File: src/rtl/div_sequencer_pkg.sv
// rtl/div_sequencer_pkg.sv - RV32M divide encodings, widths and FSM state type
package div_sequencer_pkg;

   localparam int XLEN = 32;

   localparam logic [6:0] OPC_RTYPE = 7'b0110011;
   localparam logic [6:0] F7_MULDIV = 7'b0000001;

   localparam logic [2:0] F3_DIV  = 3'b100;
   localparam logic [2:0] F3_DIVU = 3'b101;
   localparam logic [2:0] F3_REM  = 3'b110;
   localparam logic [2:0] F3_REMU = 3'b111;

   typedef enum logic [1:0] {
      DS_IDLE = 2'd0,
      DS_BUSY = 2'd1,
      DS_DONE = 2'd2
   } div_state_t;

endpackage

File: src/rtl/div_sequencer_if.sv
// rtl/div_sequencer_if.sv - EX-stage fields in, stall/result out for the divider
interface div_sequencer_if;
   import div_sequencer_pkg::*;

   logic [6:0]      opcode_EX;
   logic [2:0]      funct3_EX;
   logic [6:0]      funct7_EX;
   logic [XLEN-1:0] rs1_data_EX;
   logic [XLEN-1:0] rs2_data_EX;
   logic            flush_EX;
   logic            stall_EX;
   logic            div_valid;
   logic [XLEN-1:0] result_EX;

   // pipeline side
   modport master (
      output opcode_EX, funct3_EX, funct7_EX, rs1_data_EX, rs2_data_EX, flush_EX,
      input  stall_EX, div_valid, result_EX
   );

   // divider side
   modport slave (
      input  opcode_EX, funct3_EX, funct7_EX, rs1_data_EX, rs2_data_EX, flush_EX,
      output stall_EX, div_valid, result_EX
   );

endinterface

File: src/rtl/div_sequencer_div_step.sv
// rtl/div_sequencer_div_step.sv - one combinational restoring-division iteration
module div_step
   import div_sequencer_pkg::*;
#(
   parameter int W = XLEN
) (
   input  logic [W-1:0] rem_i,
   input  logic [W-1:0] quo_i,
   input  logic [W-1:0] divisor_i,
   output logic [W-1:0] rem_o,
   output logic [W-1:0] quo_o
);

   logic [W:0] shifted;
   logic [W:0] diff;
   logic       ge;

   // rem_i < divisor always holds, so the trial difference fits in W bits
   // when there is no borrow and its top bit is a clean borrow flag
   always_comb begin
      shifted = {rem_i, quo_i[W-1]};
      diff    = shifted - {1'b0, divisor_i};
      ge      = ~diff[W];
      rem_o   = ge ? diff[W-1:0] : shifted[W-1:0];
      quo_o   = {quo_i[W-2:0], ge};
   end

endmodule

File: src/rtl/div_sequencer.sv
// rtl/div_sequencer.sv - multi-cycle DIV/DIVU/REM/REMU controller for the EX stage
module div_sequencer
   import div_sequencer_pkg::*;
(
   input  logic           clk,
   input  logic           reset,
   div_sequencer_if.slave ex
);

   localparam int CNT_W = $clog2(XLEN) + 1;

   localparam logic [1:0] ST_IDLE = DS_IDLE;
   localparam logic [1:0] ST_BUSY = DS_BUSY;
   localparam logic [1:0] ST_DONE = DS_DONE;

   localparam logic [XLEN-1:0] INT_MIN = {1'b1, {(XLEN-1){1'b0}}};
   localparam logic [CNT_W-1:0] LAST_STEP = CNT_W'(XLEN - 1);

   logic [1:0]       state_q, state_d;
   logic [CNT_W-1:0] cnt_q, cnt_d;
   logic [XLEN-1:0]  rem_q, rem_d;
   logic [XLEN-1:0]  quo_q, quo_d;
   logic [XLEN-1:0]  dvs_q, dvs_d;
   logic [XLEN-1:0]  res_q, res_d;
   logic             neg_q, neg_d;
   logic             sel_rem_q, sel_rem_d;

   logic             is_div, is_signed, a_neg, b_neg, div_zero, ovf;
   logic [XLEN-1:0]  a_abs, b_abs, step_rem, step_quo, fin_val, fin_res;

   // decode and operand conditioning, only meaningful while IDLE
   always_comb begin
      is_div    = (ex.opcode_EX == OPC_RTYPE) && (ex.funct7_EX == F7_MULDIV) && ex.funct3_EX[2];
      is_signed = ~ex.funct3_EX[0];
      a_neg     = is_signed & ex.rs1_data_EX[XLEN-1];
      b_neg     = is_signed & ex.rs2_data_EX[XLEN-1];
      a_abs     = a_neg ? -ex.rs1_data_EX : ex.rs1_data_EX;
      b_abs     = b_neg ? -ex.rs2_data_EX : ex.rs2_data_EX;
      div_zero  = (ex.rs2_data_EX == '0);
      ovf       = is_signed && (ex.rs1_data_EX == INT_MIN) && (ex.rs2_data_EX == '1);
   end

   div_step #(.W(XLEN)) u_step (
      .rem_i     (rem_q),
      .quo_i     (quo_q),
      .divisor_i (dvs_q),
      .rem_o     (step_rem),
      .quo_o     (step_quo)
   );

   // final value is taken from the last step's output so DONE can present it directly
   always_comb begin
      fin_val = sel_rem_q ? step_rem : step_quo;
      fin_res = neg_q ? -fin_val : fin_val;
   end

   // FSM next state, operand latching and iteration datapath
   always_comb begin
      state_d   = state_q;
      cnt_d     = cnt_q;
      rem_d     = rem_q;
      quo_d     = quo_q;
      dvs_d     = dvs_q;
      res_d     = res_q;
      neg_d     = neg_q;
      sel_rem_d = sel_rem_q;
      case (state_q)
         ST_IDLE: begin
            if (is_div) begin
               dvs_d     = b_abs;
               quo_d     = a_abs;
               rem_d     = '0;
               cnt_d     = '0;
               sel_rem_d = ex.funct3_EX[1];
               neg_d     = ex.funct3_EX[1] ? a_neg : (a_neg ^ b_neg);
               if (div_zero) begin
                  // special results bypass the sign fix-up
                  res_d   = ex.funct3_EX[1] ? ex.rs1_data_EX : '1;
                  state_d = ST_DONE;
               end else if (ovf) begin
                  res_d   = ex.funct3_EX[1] ? '0 : INT_MIN;
                  state_d = ST_DONE;
               end else begin
                  state_d = ST_BUSY;
               end
            end
         end
         ST_BUSY: begin
            rem_d = step_rem;
            quo_d = step_quo;
            cnt_d = cnt_q + 1'b1;
            if (cnt_q == LAST_STEP) begin
               res_d   = fin_res;
               state_d = ST_DONE;
            end
         end
         ST_DONE: state_d = ST_IDLE;
         default: state_d = ST_IDLE;
      endcase
      // an aborted instruction must never leave a result behind
      if (ex.flush_EX) begin
         state_d = ST_IDLE;
         res_d   = res_q;
      end
   end

   // state registers with synchronous reset
   always_ff @(posedge clk) begin
      if (reset) begin
         state_q   <= ST_IDLE;
         cnt_q     <= '0;
         rem_q     <= '0;
         quo_q     <= '0;
         dvs_q     <= '0;
         res_q     <= '0;
         neg_q     <= 1'b0;
         sel_rem_q <= 1'b0;
      end else begin
         state_q   <= state_d;
         cnt_q     <= cnt_d;
         rem_q     <= rem_d;
         quo_q     <= quo_d;
         dvs_q     <= dvs_d;
         res_q     <= res_d;
         neg_q     <= neg_d;
         sel_rem_q <= sel_rem_d;
      end
   end

   // pipeline hold and result qualification
   always_comb begin
      ex.stall_EX  = ~ex.flush_EX & (((state_q == ST_IDLE) & is_div) | (state_q == ST_BUSY));
      ex.div_valid = ~ex.flush_EX & (state_q == ST_DONE);
      ex.result_EX = res_q;
   end

endmodule

File: src/flat_wrapper.sv
// flat-port wrapper written by rule: the top's interface ports become plain ports
module div_sequencer_flat import div_sequencer_pkg::*;
  (clk, reset, ex_opcode_EX, ex_funct3_EX, ex_funct7_EX, ex_rs1_data_EX, ex_rs2_data_EX, ex_flush_EX, ex_stall_EX, ex_div_valid, ex_result_EX);
  div_sequencer_if ex_i ();
  input  logic clk;
  input  logic reset;
  input wire logic [$bits(ex_i.opcode_EX)-1:0] ex_opcode_EX;
  input wire logic [$bits(ex_i.funct3_EX)-1:0] ex_funct3_EX;
  input wire logic [$bits(ex_i.funct7_EX)-1:0] ex_funct7_EX;
  input wire logic [$bits(ex_i.rs1_data_EX)-1:0] ex_rs1_data_EX;
  input wire logic [$bits(ex_i.rs2_data_EX)-1:0] ex_rs2_data_EX;
  input wire logic [$bits(ex_i.flush_EX)-1:0] ex_flush_EX;
  output wire logic [$bits(ex_i.stall_EX)-1:0] ex_stall_EX;
  output wire logic [$bits(ex_i.div_valid)-1:0] ex_div_valid;
  output wire logic [$bits(ex_i.result_EX)-1:0] ex_result_EX;
  assign ex_i.opcode_EX = ex_opcode_EX;
  assign ex_i.funct3_EX = ex_funct3_EX;
  assign ex_i.funct7_EX = ex_funct7_EX;
  assign ex_i.rs1_data_EX = ex_rs1_data_EX;
  assign ex_i.rs2_data_EX = ex_rs2_data_EX;
  assign ex_i.flush_EX = ex_flush_EX;
  assign ex_stall_EX = ex_i.stall_EX;
  assign ex_div_valid = ex_i.div_valid;
  assign ex_result_EX = ex_i.result_EX;
  div_sequencer u_core (.clk(clk), .reset(reset), .ex(ex_i));
endmodule
File: config.mk
export PLATFORM = ihp-sg13g2
export DESIGN_NAME = div_sequencer_flat
export DESIGN_NICKNAME = d
export VERILOG_FILES = /design/src/rtl/div_sequencer_pkg.sv /design/src/rtl/div_sequencer_if.sv /design/src/rtl/div_sequencer_div_step.sv /design/src/rtl/div_sequencer.sv /design/src/flat_wrapper.sv
export SDC_FILE = /design/constraint.sdc
export NUM_CORES = 1
export LEC_CHECK = 0
export BUFFER_PORTS_ARGS = -buffer_cell sg13g2_buf_2
export CELL_PAD_IN_SITES_DETAIL_PLACEMENT = 0
export CELL_PAD_IN_SITES_GLOBAL_PLACEMENT = 1
export CORE_AREA = 24 24 256 259
export DETAILED_ROUTE_END_ITERATION = 16
export DIE_AREA = 0 0 280 283
export GPL_ROUTABILITY_DRIVEN = 0
export HOLD_SLACK_MARGIN = 0.12
export PLACE_DENSITY = 0.75
export SLEW_MARGIN = 20
export SYNTH_ARGS = -nofsm -noshare
export SYNTH_HDL_FRONTEND = slang
export SYNTH_SLANG_ARGS = --single-unit
File: constraint.sdc
create_clock -name clk -period 4.3 [get_ports clk]
set_input_delay 1.075 -clock clk [delete_from_list [all_inputs] [get_ports clk]]
set_output_delay 1.075 -clock clk [all_outputs]
set_load 0.05 [all_outputs]
* Word level (Yosys, flattened, before mapping) *
Index checks and enable logic that the tools add are counted.

operators by class
  equal/unequal tests = 10
  shift operators = 0
  multiply operators = 0
  add/sub/neg operators = 5
  magnitude comparators = 0
  divide/modulo/power cells = 0
  bitwise logic cells = 10
  reductions and logical operators = 12
  muxes and demuxes = 24

operators by type and width
  operator                                        number
  2-to-1 mux 32 bit                               13
  case mux 32 bit (2 select lines)                3
  negation 32 bit                                 3
  == test 32 bit (second input constant)          2
  subtractor 33 x 32 -> 33 bit                    1
  logical NOT 32 bit                              1
  case mux 6 bit (2 select lines)                 1
  2-to-1 mux 2 bit                                4
  == test 7 x 1 -> 1 bit (second input constant)  1
  == test 7 x 6 -> 1 bit (second input constant)  1
  adder 6 x 1 -> 6 bit (second input constant)    1
  == test 6 x 5 -> 1 bit (second input constant)  1
  2-to-1 mux 6 bit                                1
  AND reduction 2 bit                             3
  bitwise AND 1 bit                               5
  AND reduction 5 bit                             1
  logical AND 1 bit                               4
  != test 2 x 1 -> 1 bit (second input constant)  2
  case mux 2 bit (2 select lines)                 1
  != test 3 x 1 -> 1 bit (second input constant)  1
  NOT 1 bit                                       3
  == test 2 x 1 -> 1 bit (second input constant)  1
  == test 2 bit (second input constant)           1
  logical NOT 2 bit                               1
  other kinds (5)                                 5

word-level totals
  bits in registers = 138
  latch bits = 0
  memories kept = 0
  bits in writable memories = 0
  logic and storage cells = 69
  bits in read-only memories = 0

* Logic depth before layout (Yosys ltp) *
Gate-level depths: netlist (run 1).

  word-level depth = 7
  depth in mapped cells = 23

* Hierarchy *
Synthesis (run 1) repeated with hierarchy kept, for this count alone.

second synthesis, totals
  cell total of the unflattened synthesis = 2044
  area total of the unflattened synthesis = 25604.4 um2

by module, submodules not included
  module         area an instance (um2)  instances  cells each
  div_sequencer  16856.0                 1          1163
  div_step       8748.5                  1          881

* Worst setup path before layout (run 1) *
No wires, ideal clock.

  kind = input -> register
  from = input ex_rs1_data_EX[1]
  to = register u_core.res_q[30] (netlist: u_core.ex.result_EX[30])
  library setup time = 0.125 ns
  arrival = 3.337 ns
  setup slack = 0.838 ns
  path buffers = 7
  stages on the path = 19
  data required time = 4.175 ns
  path through = buf_1 nor4_1 and4_1 buf_1 and4_1 buf_1 and4_1 buf_1 nand2_1 nor3_1 and2_1 and2_1 a21oi_1 a21o_1 buf_2 buf_4 buf_4 nor4_1 a21oi_1

on the way
  cells in the longest elaborated chain, start to end = 5

RTL lines
  element                                  RTL line              text
  start, declared                          flat_wrapper.sv:10    input wire logic [$bits(ex_i.rs1_data_EX)-1:0] ex_rs1_data_EX;
  == test 32 bit                           div_sequencer.sv:40   ovf = is_signed && (ex.rs1_data_EX == INT_MIN) && (ex.rs2_data_EX == '1);
  logical AND 1 bit (2 in series)          div_sequencer.sv:40
  != test 3 x 1 -> 1 bit (no source line)  -
  AND reduction 5 bit (no source line)     -
  end signal, assigned                     div_sequencer.sv:124  res_q <= res_d;
  end, declared                            div_sequencer.sv:24   logic [XLEN-1:0] res_q, res_d;

No other way between the ends.
A chain may end at the register's enable or synchronous reset.

* Worst setup path in the final report (run 1) *
  from = register u_core.quo_q[31]
  to = register u_core.res_q[25] (netlist: u_core.ex.result_EX[25])

on the way
  cells in the longest elaborated chain, start to end = 7
  elaborated cells between the ends (all ways) = 8
  those cells by class = add/sub: 2; mux: 5; bitwise: 1

RTL lines
  element                                         RTL line                                                    text
  start, declared                                 div_sequencer.sv:22                                         logic [XLEN-1:0] quo_q, quo_d;
  start signal, assigned                          div_sequencer.sv:122                                        quo_q <= quo_d;
  subtractor 33 x 32 -> 33 bit                    div_sequencer_div_step.sv:22                                diff = shifted - {1'b0, divisor_i};
  2-to-1 mux 32 bit or NOT 1 bit (tied branches)  div_sequencer_div_step.sv:24, div_sequencer_div_step.sv:23
  2-to-1 mux 32 bit (*)                           div_sequencer.sv:53                                         fin_val = sel_rem_q ? step_rem : step_quo;
  negation 32 bit                                 div_sequencer.sv:54                                         fin_res = neg_q ? -fin_val : fin_val;
  2-to-1 mux 32 bit (*)                           div_sequencer.sv:54
  2-to-1 mux 32 bit (*)                           div_sequencer.sv:92                                         if (cnt_q == LAST_STEP) begin
  case mux 32 bit (2 select lines) (*)            div_sequencer.sv:67                                         case (state_q)

Every way passes the cells marked *; elsewhere a longest branch is shown, timed or not. The select of a mux whose other input is x is not followed.

==> results of run 1 <==
-- cell usage in the layout, fill, tap and decap left out, drive strengths merged, types with 20 or more instances in the layout --
master	Yosys	final
buf	240	329
nor2	236	236
a21oi	157	157
nand2	141	141
dfrbpq	138	138
tiehi	1	138
o21ai	134	134
inv	114	124
xnor2	96	96
a221oi	76	76
nor3	76	76
nand2b	69	69
nand3	63	63
nor2b	50	50
nor4	36	36
nand4	35	35
xor2	34	34
a22oi	28	28
and2	27	27
mux2	25	25
a21o	20	20
-- final cells by class --
class	count	area (um^2)
clock buffer	49	1500
clock inverter	10	54.4
fill	3349	27500
inverter	114	621
multi-input combinational	1374	13700
sequential	138	6760
tie	138	1000
timing repair buffer	280	2260
-- state kept, by name, indices dropped and copies added, names as in the netlist --
signal               cells
u_core.dvs_q            32
u_core.ex.result_EX     32
u_core.quo_q            32
u_core.rem_q            32
u_core.cnt_q             6
u_core.state_q           2
u_core.neg_q             1
u_core.sel_rem_q         1
-- worst paths after layout --
check	end	start	slack, ns
worst max register to register	u_core.ex.result_EX[25]$_SDFFE_PP0P_	u_core.quo_q[31]$_SDFFE_PP0P_	0.54
worst min-delay path	u_core.quo_q[25]$_SDFFE_PP0P_	u_core.quo_q[25]$_SDFFE_PP0P_	0.30
worst min register to register	u_core.quo_q[25]$_SDFFE_PP0P_	u_core.quo_q[25]$_SDFFE_PP0P_	0.30
worst max-delay path	u_core.ex.result_EX[25]$_SDFFE_PP0P_	u_core.quo_q[31]$_SDFFE_PP0P_	0.54
-- where the power goes --
group / total (mW) / internal (mW) / switching, mW
Sequential: 1.74 / 1.74 / 0.0000255
Clock: 1.63 / 1.11 / 0.519
Combinational: 0.148 / 0.0522 / 0.0954
-- worst max-delay path: cells and delay by family (launching register included) --
kind | cells | cell delay (ns)
compound gates | 7 | 1.50
xor+xnor | 1 | 0.20
buf+inv | 3 | 0.58
flops | 1 | 0.23
simple gates | 6 | 1.10
-- cells by family after synthesis --
group / after synthesis
AOI/OAI and AO/OA: 415
other: 1
muxes: 25
DFF: 138
and+or+nand+nor: 804
buffers and inverters: 354
xor gates and xnor gates: 130
-- metrics by stage --
stage | hold slack (ns) | worst slack, ns | power (mW) | instances | util [%]
floorplan | 0.275 | 0.838 | 1.84 | 2004 | -
global placement | 0.293 | 0.412 | 1.90 | 2044 | 45.6
detailed placement | 0.302 | 0.318 | 1.90 | 2044 | 45.6
CTS | 0.310 | 0.551 | 3.52 | 2103 | 48.5
global route | 0.322 | 0.152 | 3.60 | 2103 | 48.5
finish | 0.304 | 0.541 | 3.52 | 2103 | 48.5
-- per-layer routing --
layer / vias to the layer above / GRT usage, % / wire, um
Metal5: - / 0 / 51
Metal4: 6 / 0.0428 / 1880
Metal3: 335 / 15.9 / 26500
Metal2: 6165 / 24.3 / 31900
Metal1: 6730 / - / -
==> impl_metrics.csv, run 1 <==
group,metric,value,unit
status,status,"finished, violations left",
status,violations,"fanout limit",
logic_synthesis,ys_seq_area_share,29.0,%
global_routing,grt_pass1_vias,12975,
logic_synthesis,yosys-top-cells-area,"dfrbpq_1 (29%), nor2_1 (7.3%), xnor2_1 (6.0%)",
floorplanning,die_area,79200,um^2
logic_synthesis,yosys_warnings,1,
critical_path,timing.critical_path.arrival,4.00,ns
floorplanning,design.core.area,53500,um^2
sta,setup_viol,0,
critical_path,slowest_stage,"a221oi_1",
routing,vias,13236,
floorplanning,die_y,283,um
logic_synthesis,ys_ff_latch,138,
critical_path,end_kind,"flop",
clock_tree,cts_root_buf,"buf_8",
place,dpl.hpwl,49400,um
place,numPortBuffers,117,
logic_synthesis,synth_comb_area_leader,"simple AND/OR/NAND/NOR gates",
final_layout,drive_gt1_share,8.99,%
logic_synthesis,synth.area.mux_share,1.95,%
critical_path,reg2reg_depth,17,
floorplanning,ios,118,
critical_path,critical_path.cell_chain,"nand2b_2 > a221oi_1 > nor4_2 > a221oi_1 > o21ai_1 > a22oi_1 > buf_1 > buf_1 > nand3_1 > a221oi_1 > and2_1 > and3_1 > buf_1 > nand4_1 > o21ai_1 > xor2_1 > a21oi_1",
logic_synthesis,yosys.area.top_type,"dfrbpq_1",
global_routing,grt_pass1_wl,91000,um
clock_tree,cts_made_buffers,49,
routing,ant_nets,0,
floorplanning,taps,0,
hold_path,holdPathStages,2,
logic_synthesis,synth_area_per_cell,12.5,um^2
sta,fin_tns_setup,0,ns
sta,fmax,266,MHz
critical_path,criticalPathCategory,"flop to flop",
critical_path,start_kind,"flop",
routing,post_drt_wl_per_cell,28.7,um
sta,tightest_slew,0.543,ns
logic_synthesis,yosysMostFrequentCell,"nor2_1",
sta,drv_fanout,1,
routing,routed_wl,60300,um
clock_tree,cts_tree,"built",
routing,vias_per_cell,6.29,
routing,first_pass_iters,5,
clock_tree,clock_path_buffers,3,
clock_tree,cts_resized,0,
flow_run,maxCapViolCount,0,
global_routing,antenna_found_initial,0,
clock_tree,clkSinkCount,138,
clock_tree,postCtsSetupRepairBufs,0,
sta,rsz0062_at_grt,"no",
hold_path,hp-class,"flop to flop",
critical_path,crit_fanout,8,
logic_synthesis,synthFlopType,"dfrbpq_1",
logic_synthesis,synthSimpleGateAreaFrac,30.4,%
logic_synthesis,synth_xor_area_share,8.10,%
logic_synthesis,syn_inst,1867,
clock_tree,cts_hold_buf,0,
floorplanning,fp-row-count,61,
floorplanning,start_util,43.6,%
final_layout,finalInstanceArea,25900,um^2
sta,hold_viol,0,
sta,finalClockSkew,0.00719,ns
logic_synthesis,synth_commonest_cells,"nor2_1 (236), buf_1 (178), a21oi_1 (153)",
routing,route.detailed.drc,0,
logic_synthesis,synth_area,23300,um^2
power,vdd.ir_drop.worst,3230,uV
floorplanning,dieWidth,280,um
power,p_per_area,136,nW/um^2
power,p_leak,1810,nW
global_routing,overflow,0,
critical_path,max_stage_delay,0.34,ns
final_layout,final_nets,2179,
sta,fin_crit_sh,87.4,%
final_layout,diodes,0,
place,post_dp_cell_area,24400,um^2
final_layout,area.growth.synth_to_final,11.3,%
logic_synthesis,synthDistinctLibCells,40,
sta,period_minus_slack,3.76,ns
global_routing,grt_usage,9.87,%
global_routing,grt_max_degree,17,
clock_tree,htreeDepth,5,
clock_tree,clk_latency,0.37,ns
logic_synthesis,synth.top_cell.area_share,29.0,%
sta,drv_slew,0,
routing,drtIter0Drc,687,
clock_tree,clk_pin_slew,0.03,ns
critical_path,required,4.54,ns
sta,slew_headroom,78.3,%
logic_synthesis,synth_compound_area_share,18.6,%
Power figures use the tool's default switching activity.
==> inputs of run 2 (changes only) <==
- CORE_AREA: 24 24 256 259 -> 24 24 258 261
- DIE_AREA: 0 0 280 283 -> 0 0 282 285
- PLACE_DENSITY: 0.75 -> 0.88
- clock period: 4.3 -> 3.1 ns (I/O delays scaled with it)
==> run 2 against run 1 <==
Compared with the run above: cell count grew 9.4%; first-iteration DRC count rose by 64%; global-route usage increased by 0.062 points; clock skew rose by 0.0027 ns; highest routed layer unchanged; largest cell class unchanged; the flow still finishes with violations (fanout limit); combinational power grew 43%; register-to-register slack got worse by 0.51 ns; largest power group unchanged; design area grew 7.6%; total power up 38%; hold slack better by 0.0022 ns; clock power is 37% higher.
==> impl_metrics.csv, run 2 (same netlist as run 1, synthesis figures left out) <==
group,metric,value,unit
critical_path,critical_path.cell_chain,"nand2b_2 > a221oi_1 > nand3_1 > a221oi_1 > buf_2 > o21ai_1 > a22oi_1 > buf_8 > buf_8 > buf_8 > nand3_1 > a221oi_1 > and2_1 > and3_2 > nand3_1 > buf_8 > buf_1 > o21ai_1 > mux2_1 > a21oi_1",
critical_path,criticalPathCategory,"flop to flop",
final_layout,final-instance-count-excl-fill,2301,
routing,route.detailed.drc,0,
sta,hold_viol,0,
status,violations,"fanout limit",
floorplanning,fp-row-count,62,
global_routing,grt_usage,9.94,%
sta,setup_viol,0,
floorplanning,start_util,42.5,%
floorplanning,die_area,80400,um^2
sta,slew_headroom,81.0,%
place,pre_cts_ws,-0.131,ns
final_layout,fin_util,50.9,%
routing,first_pass_iters,4,
sta,fin_tns_setup,0,ns
routing,vias_per_cell,6.29,
routing,post_drt_wl_per_cell,27.4,um
place,post_dp_cell_area,25700,um^2
clock_tree,clk_latency,0.37,ns
final_layout,drive_gt1_share,11.7,%
global_routing,antenna_found_initial,0,
place,dpl.hpwl,51600,um
sta,tightest_slew,0.477,ns
final_layout,area.growth.synth_to_final,19.7,%
sta,drv_slew,0,
power,p_leak,1800,nW
floorplanning,design.core.area,54800,um^2
critical_path,crit_fanout,8,
sta,timing.hold.ws,0.306,ns
floorplanning,dieWidth,282,um
global_routing,grt_pass1_vias,13672,
critical_path,crit_buf_inv,6,
routing,vias,14463,
routing,drtIter0Drc,1128,
sta,drv_fanout,1,
sta,fmax,326,MHz
power,vdd.ir_drop.worst,9530,uV
floorplanning,die_y,285,um
hold_path,hp-class,"flop to flop",
final_layout,final_nets,2377,
clock_tree,clkSinkCount,138,
critical_path,timing.critical_path.arrival,3.31,ns
sta,period_minus_slack,3.07,ns
critical_path,slowest_stage,"a221oi_1",
clock_tree,cts_made_buffers,49,
sta,rsz0062_at_grt,"yes",
global_routing,overflow,0,
critical_path,max_stage_delay,0.23,ns
clock_tree,clk_pin_slew,0.03,ns
final_layout,mostFrequentLayoutCells,"buf_1 (311), nor2_1 (235), a21oi_1 (149), buf_2 (149)",
power,total_power,4.87,mW
floorplanning,ios,118,
routing,ant_nets,0,
place,dpl.cell_count,2191,
critical_path,cpMostUsedCell,"buf_8",
critical_path,start_kind,"flop",
critical_path,end_kind,"flop",
final_layout,finalInstanceArea,27900,um^2
final_layout,layout_commonest_cell,"buf_1",
final_layout,diodes,0,
routing,routed_wl,63100,um
power,p_per_area,174,nW/um^2
flow_run,maxCapViolCount,0,
place,numPortBuffers,117,
floorplanning,taps,0,
critical_path,required,3.34,ns
clock_tree,clock_path_buffers,3,
global_routing,grt_max_degree,17,
sta,finalClockSkew,0.00985,ns
clock_tree,cts_tree,"built",
clock_tree,htreeDepth,5,
status,status,"finished, violations left",
global_routing,grt_pass1_wl,94600,um
sta,fin_crit_sh,99.0,%
critical_path,crit_family,"compound AO/OA/AOI/OAI gates",
sta,timing.final.ws_setup,0.0314,ns
clock_tree,cts_root_buf,"buf_8",
## run 2: changes by cell type in the layout (fill, tap and decap cells not counted), sizes merged
cell,before,now
buf,329,527
## run 2: layout make-up
| type | instances | area (um^2) |
|---|---|---|
| inverters | 114 | 621 |
| clock buffers | 49 | 1500 |
| tie cells | 138 | 1000 |
| clock inverters | 10 | 54.4 |
| multi-input cells | 1374 | 13900 |
| flip-flops and latches | 138 | 6770 |
| repair buffers | 478 | 4010 |
| fillers | 3351 | 26900 |
## run 2: power by group
group | switching (mW) | internal, mW
clock | 0.704 | 1.54
combinational | 0.137 | 0.0738
sequential | 0.0000290 | 2.41
total | 0.841 | 4.02
## run 2: repair_timing
action | CTS | global route
resized for setup | 3 | 42
setup buffers | 2 | 53
hold endpoints to repair | 0 | 0
hold buffers | 0 | 0
pin swaps | 2 | 62
endpoints found under the setup margin | 11 | 26
## run 2: per-layer routing
metal   up-vias  share of wire, %  global-route usage (%)  routed length, um
Metal5        -              0.26                       0                167
Metal4       10               6.8                   0.411               4270
Metal3      679                43                    15.4              26900
Metal2     6620                50                    25.0              31700
Metal1     7154                 -                       -                  -
## run 2: path summary, 6_finish.rpt
| check | to | cells after the start | start | slack [ns] |
|---|---|---|---|---|
| worst max-delay path | u_core.ex.result_EX[26]$_SDFFE_PP0P_ | 20 | u_core.rem_q[7]$_SDFFE_PP0P_ | 0.03 |
| worst min-delay path | u_core.cnt_q[4]$_SDFFE_PP0P_ | 2 | u_core.cnt_q[4]$_SDFFE_PP0P_ | 0.31 |
| worst max register to register | u_core.ex.result_EX[26]$_SDFFE_PP0P_ | 20 | u_core.rem_q[7]$_SDFFE_PP0P_ | 0.03 |
| worst min register to register | u_core.cnt_q[4]$_SDFFE_PP0P_ | 2 | u_core.cnt_q[4]$_SDFFE_PP0P_ | 0.31 |
## run 2: tightest hold or removal path, stage by stage, from the launching register on
cell      delay (ns)
dfrbpq_1        0.18
a21oi_1         0.05
nor4_1          0.05
==> inputs of run 3 (changes only) <==
- ABC_AREA: not set -> 1
- CORE_AREA: 24 24 258 261 -> 24 24 237 240
- DIE_AREA: 0 0 282 285 -> 0 0 261 264
==> run 3 against run 2 <==
Compared with the run above: the flow finishes with violations (fanout limit, setup timing); flip-flop and latch count unchanged; total power barely moved; combinational power grew 8%; first-iteration DRC count shrank 14%; hold slack got worse by 0.011 ns; die area shrank 14%; clock skew decreased by 0.0037 ns; cell count grew 6.6%; non-clock buffer count is 341 higher; critical endpoint is now u_core.ex.result_EX[30]$_SDFFE_PP0P_.
==> impl_metrics.csv, run 3 <==
group,metric,value,unit
floorplanning,ios,118,
logic_synthesis,synth_area,18700,um^2
critical_path,end_kind,"flop",
logic_synthesis,yosys_warnings,1,
critical_path,cpMostUsedCell,"buf_1",
floorplanning,die_area,68900,um^2
logic_synthesis,synth_comb_area_leader,"simple AND/OR/NAND/NOR gates",
final_layout,drive_gt1_share,16.0,%
sta,setup_viol,73,
sta,fin_crit_sh,152,%
hold_path,hp-class,"flop to flop",
routing,dr_wl_metal3,21100,um
final_layout,diodes,0,
sta,timing.final.ws_setup,-1.61,ns
place,post_dp_cell_area,23800,um^2
logic_synthesis,yosys.area.top_type,"dfrbpq_1",
power,p_leak,1220,nW
critical_path,start_kind,"flop",
routing,drtIter0Drc,971,
critical_path,max_stage_delay,0.22,ns
floorplanning,fp-row-count,56,
sta,tightest_slew,0.441,ns
place,dpl.hpwl,39600,um
logic_synthesis,yosysMostFrequentCell,"nand2_1",
logic_synthesis,synthDistinctLibCells,33,
status,violations,"fanout limit, setup timing",
routing,vias_per_cell,5.57,
floorplanning,dieWidth,261,um
logic_synthesis,synth_xor_area_share,6.36,%
global_routing,grt_pass1_wl,83900,um
routing,routed_wl,55700,um
routing,ant_nets,0,
sta,finalClockSkew,0.00618,ns
logic_synthesis,synth.area.mux_share,0,%
final_layout,final-instance-count-excl-fill,2453,
clock_tree,clkSinkCount,138,
logic_synthesis,synthSimpleGateAreaFrac,30.1,%
clock_tree,clk_pin_slew,0.03,ns
global_routing,grt_max_degree,17,
sta,drv_fanout,1,
clock_tree,cts_tree,"built",
routing,post_drt_wl_per_cell,22.7,um
logic_synthesis,yosys-top-cells-area,"dfrbpq_1 (36%), nand2_1 (11%), a21oi_1 (8.8%)",
power,p_per_area,172,nW/um^2
floorplanning,start_util,41.6,%
routing,wl_metal2,29700,um
global_routing,grt_usage,10.2,%
critical_path,crit_fanout,3,
floorplanning,design.core.area,45000,um^2
floorplanning,taps,0,
final_layout,mostFrequentLayoutCells,"buf_1 (641), nand2_1 (250), o21ai_1 (156)",
global_routing,overflow,0,
critical_path,criticalPathCategory,"flop to flop",
floorplanning,die_y,264,um
sta,timing.hold.ws,0.296,ns
logic_synthesis,synth_area_per_cell,12.3,um^2
final_layout,layout_commonest_cell,"buf_1",
global_routing,grt_pass1_vias,12935,
routing,route.detailed.drc,0,
routing,first_pass_iters,5,
routing,vias,13670,
final_layout,fin_util,62.8,%
sta,fmax,212,MHz
clock_tree,cts_root_buf,"buf_8",
logic_synthesis,synth.top_cell.area_share,36.1,%
logic_synthesis,synth_commonest_cells,"nand2_1 (286), a21oi_1 (181), nor2_1 (158)",
sta,period_minus_slack,4.71,ns
logic_synthesis,syn_inst,1517,
critical_path,slowest_stage,"nand4_1",
critical_path,timing.critical_path.arrival,4.96,ns
logic_synthesis,ys_ff_latch,138,
logic_synthesis,ys_seq_area_share,36.1,%
clock_tree,cts_made_buffers,49,
sta,hold_viol,0,
clock_tree,clk_latency,0.37,ns
place,dpl.cell_count,2142,
logic_synthesis,synth_compound_area_share,20.3,%
status,status,"finished, violations left",
clock_tree,clock_path_buffers,3,
final_layout,final_nets,2529,
logic_synthesis,synthFlopType,"dfrbpq_1",
final_layout,finalInstanceArea,28300,um^2
clock_tree,htreeDepth,5,
routing,wl_metal4,4890,um
sta,drv_slew,0,
critical_path,required,3.35,ns
sta,slew_headroom,82.4,%
place,numPortBuffers,117,
sta,rsz0062_at_grt,"yes",
clock_tree,cts_hold_buf,0,
power,vdd.ir_drop.worst,5180,uV
final_layout,area.growth.synth_to_final,51.0,%
global_routing,antenna_found_initial,0,
flow_run,maxCapViolCount,0,
## run 3: cell count changes in the layout (fill, tap and decap cells not counted), sizes merged, moves of 19 or more
cell | before | now
a221oi | 76 | 1
a21oi | 157 | 184
nor2 | 236 | 159
nand2 | 141 | 316
nor2b | 50 | 27
nand4 | 35 | 16
o21ai | 134 | 156
mux2 | 25 | 0
xnor2 | 96 | 55
nor4 | 36 | 5
nor3 | 76 | 22
nand2b | 69 | 42
buf | 527 | 868
## run 3: power breakdown
part	total (mW)	internal [mW]	switching [mW]
registers	2.41	2.41	0.0000196
clock network	2.23	1.54	0.689
logic	0.227	0.0909	0.136
## run 3: metrics by stage
step                      setup TNS [ns]  power, mW  setup slack (ns)
final                             -54.89       4.87             -1.61
after CTS                         -34.98       4.87             -1.11
after detailed placement          -48.01       2.64             -1.21
after floorplan                   -19.70       2.54            -0.755
after global routing              -75.29       4.99             -1.98
after global placement            -42.23       2.63             -1.12
## run 3: worst max-delay path: cells and delay by family, from the launching register on
kind	cells	cell delay (ns)
buf+inv	30	2.05
simple gates	19	1.79
compound gates	5	0.50
flops	1	0.20
## run 3: cell type report
class | count | area [um^2]
tie cells | 138 | 1000
fillers | 2428 | 16800
multi-input cells | 1171 | 11100
inverters | 128 | 780
clock inverters | 10 | 54.4
repair buffers | 819 | 7050
clock buffers | 49 | 1500
flip-flops and latches | 138 | 6770
## run 3: cell families after synthesis
logic type / after synthesis
AND/OR/NAND/NOR: 689
other: 1
AO/OA/AOI/OAI: 400
XOR/XNOR: 82
buffers and inverters: 207
flip-flops: 138
## run 3: per-layer routing
layer   GRT usage (%)  up-vias  share of wire [%]
Metal5              0        -              0.084
Metal4           1.04       10                8.8
Metal3           14.0      686                 38
Metal2           27.5     6137                 53
Metal1              -     6837                  -
## run 3: path summary, 6_finish.rpt
check	startpoint	slack, ns	cells past startpoint	to
min	u_core.ex.result_EX[0]$_SDFFE_PP0P_	0.30	2	u_core.ex.result_EX[0]$_SDFFE_PP0P_
max reg2reg	u_core.dvs_q[1]$_SDFFE_PP0P_	-1.61	54	u_core.ex.result_EX[30]$_SDFFE_PP0P_
max	u_core.dvs_q[1]$_SDFFE_PP0P_	-1.61	54	u_core.ex.result_EX[30]$_SDFFE_PP0P_
min reg2reg	u_core.ex.result_EX[0]$_SDFFE_PP0P_	0.30	2	u_core.ex.result_EX[0]$_SDFFE_PP0P_
## run 3: what timing repair did
action                                  in CTS  in global routing
endpoints found under the setup margin      59                 82
resized for setup                           45                137
setup buffers                              254                224
pin swaps                                   18                100
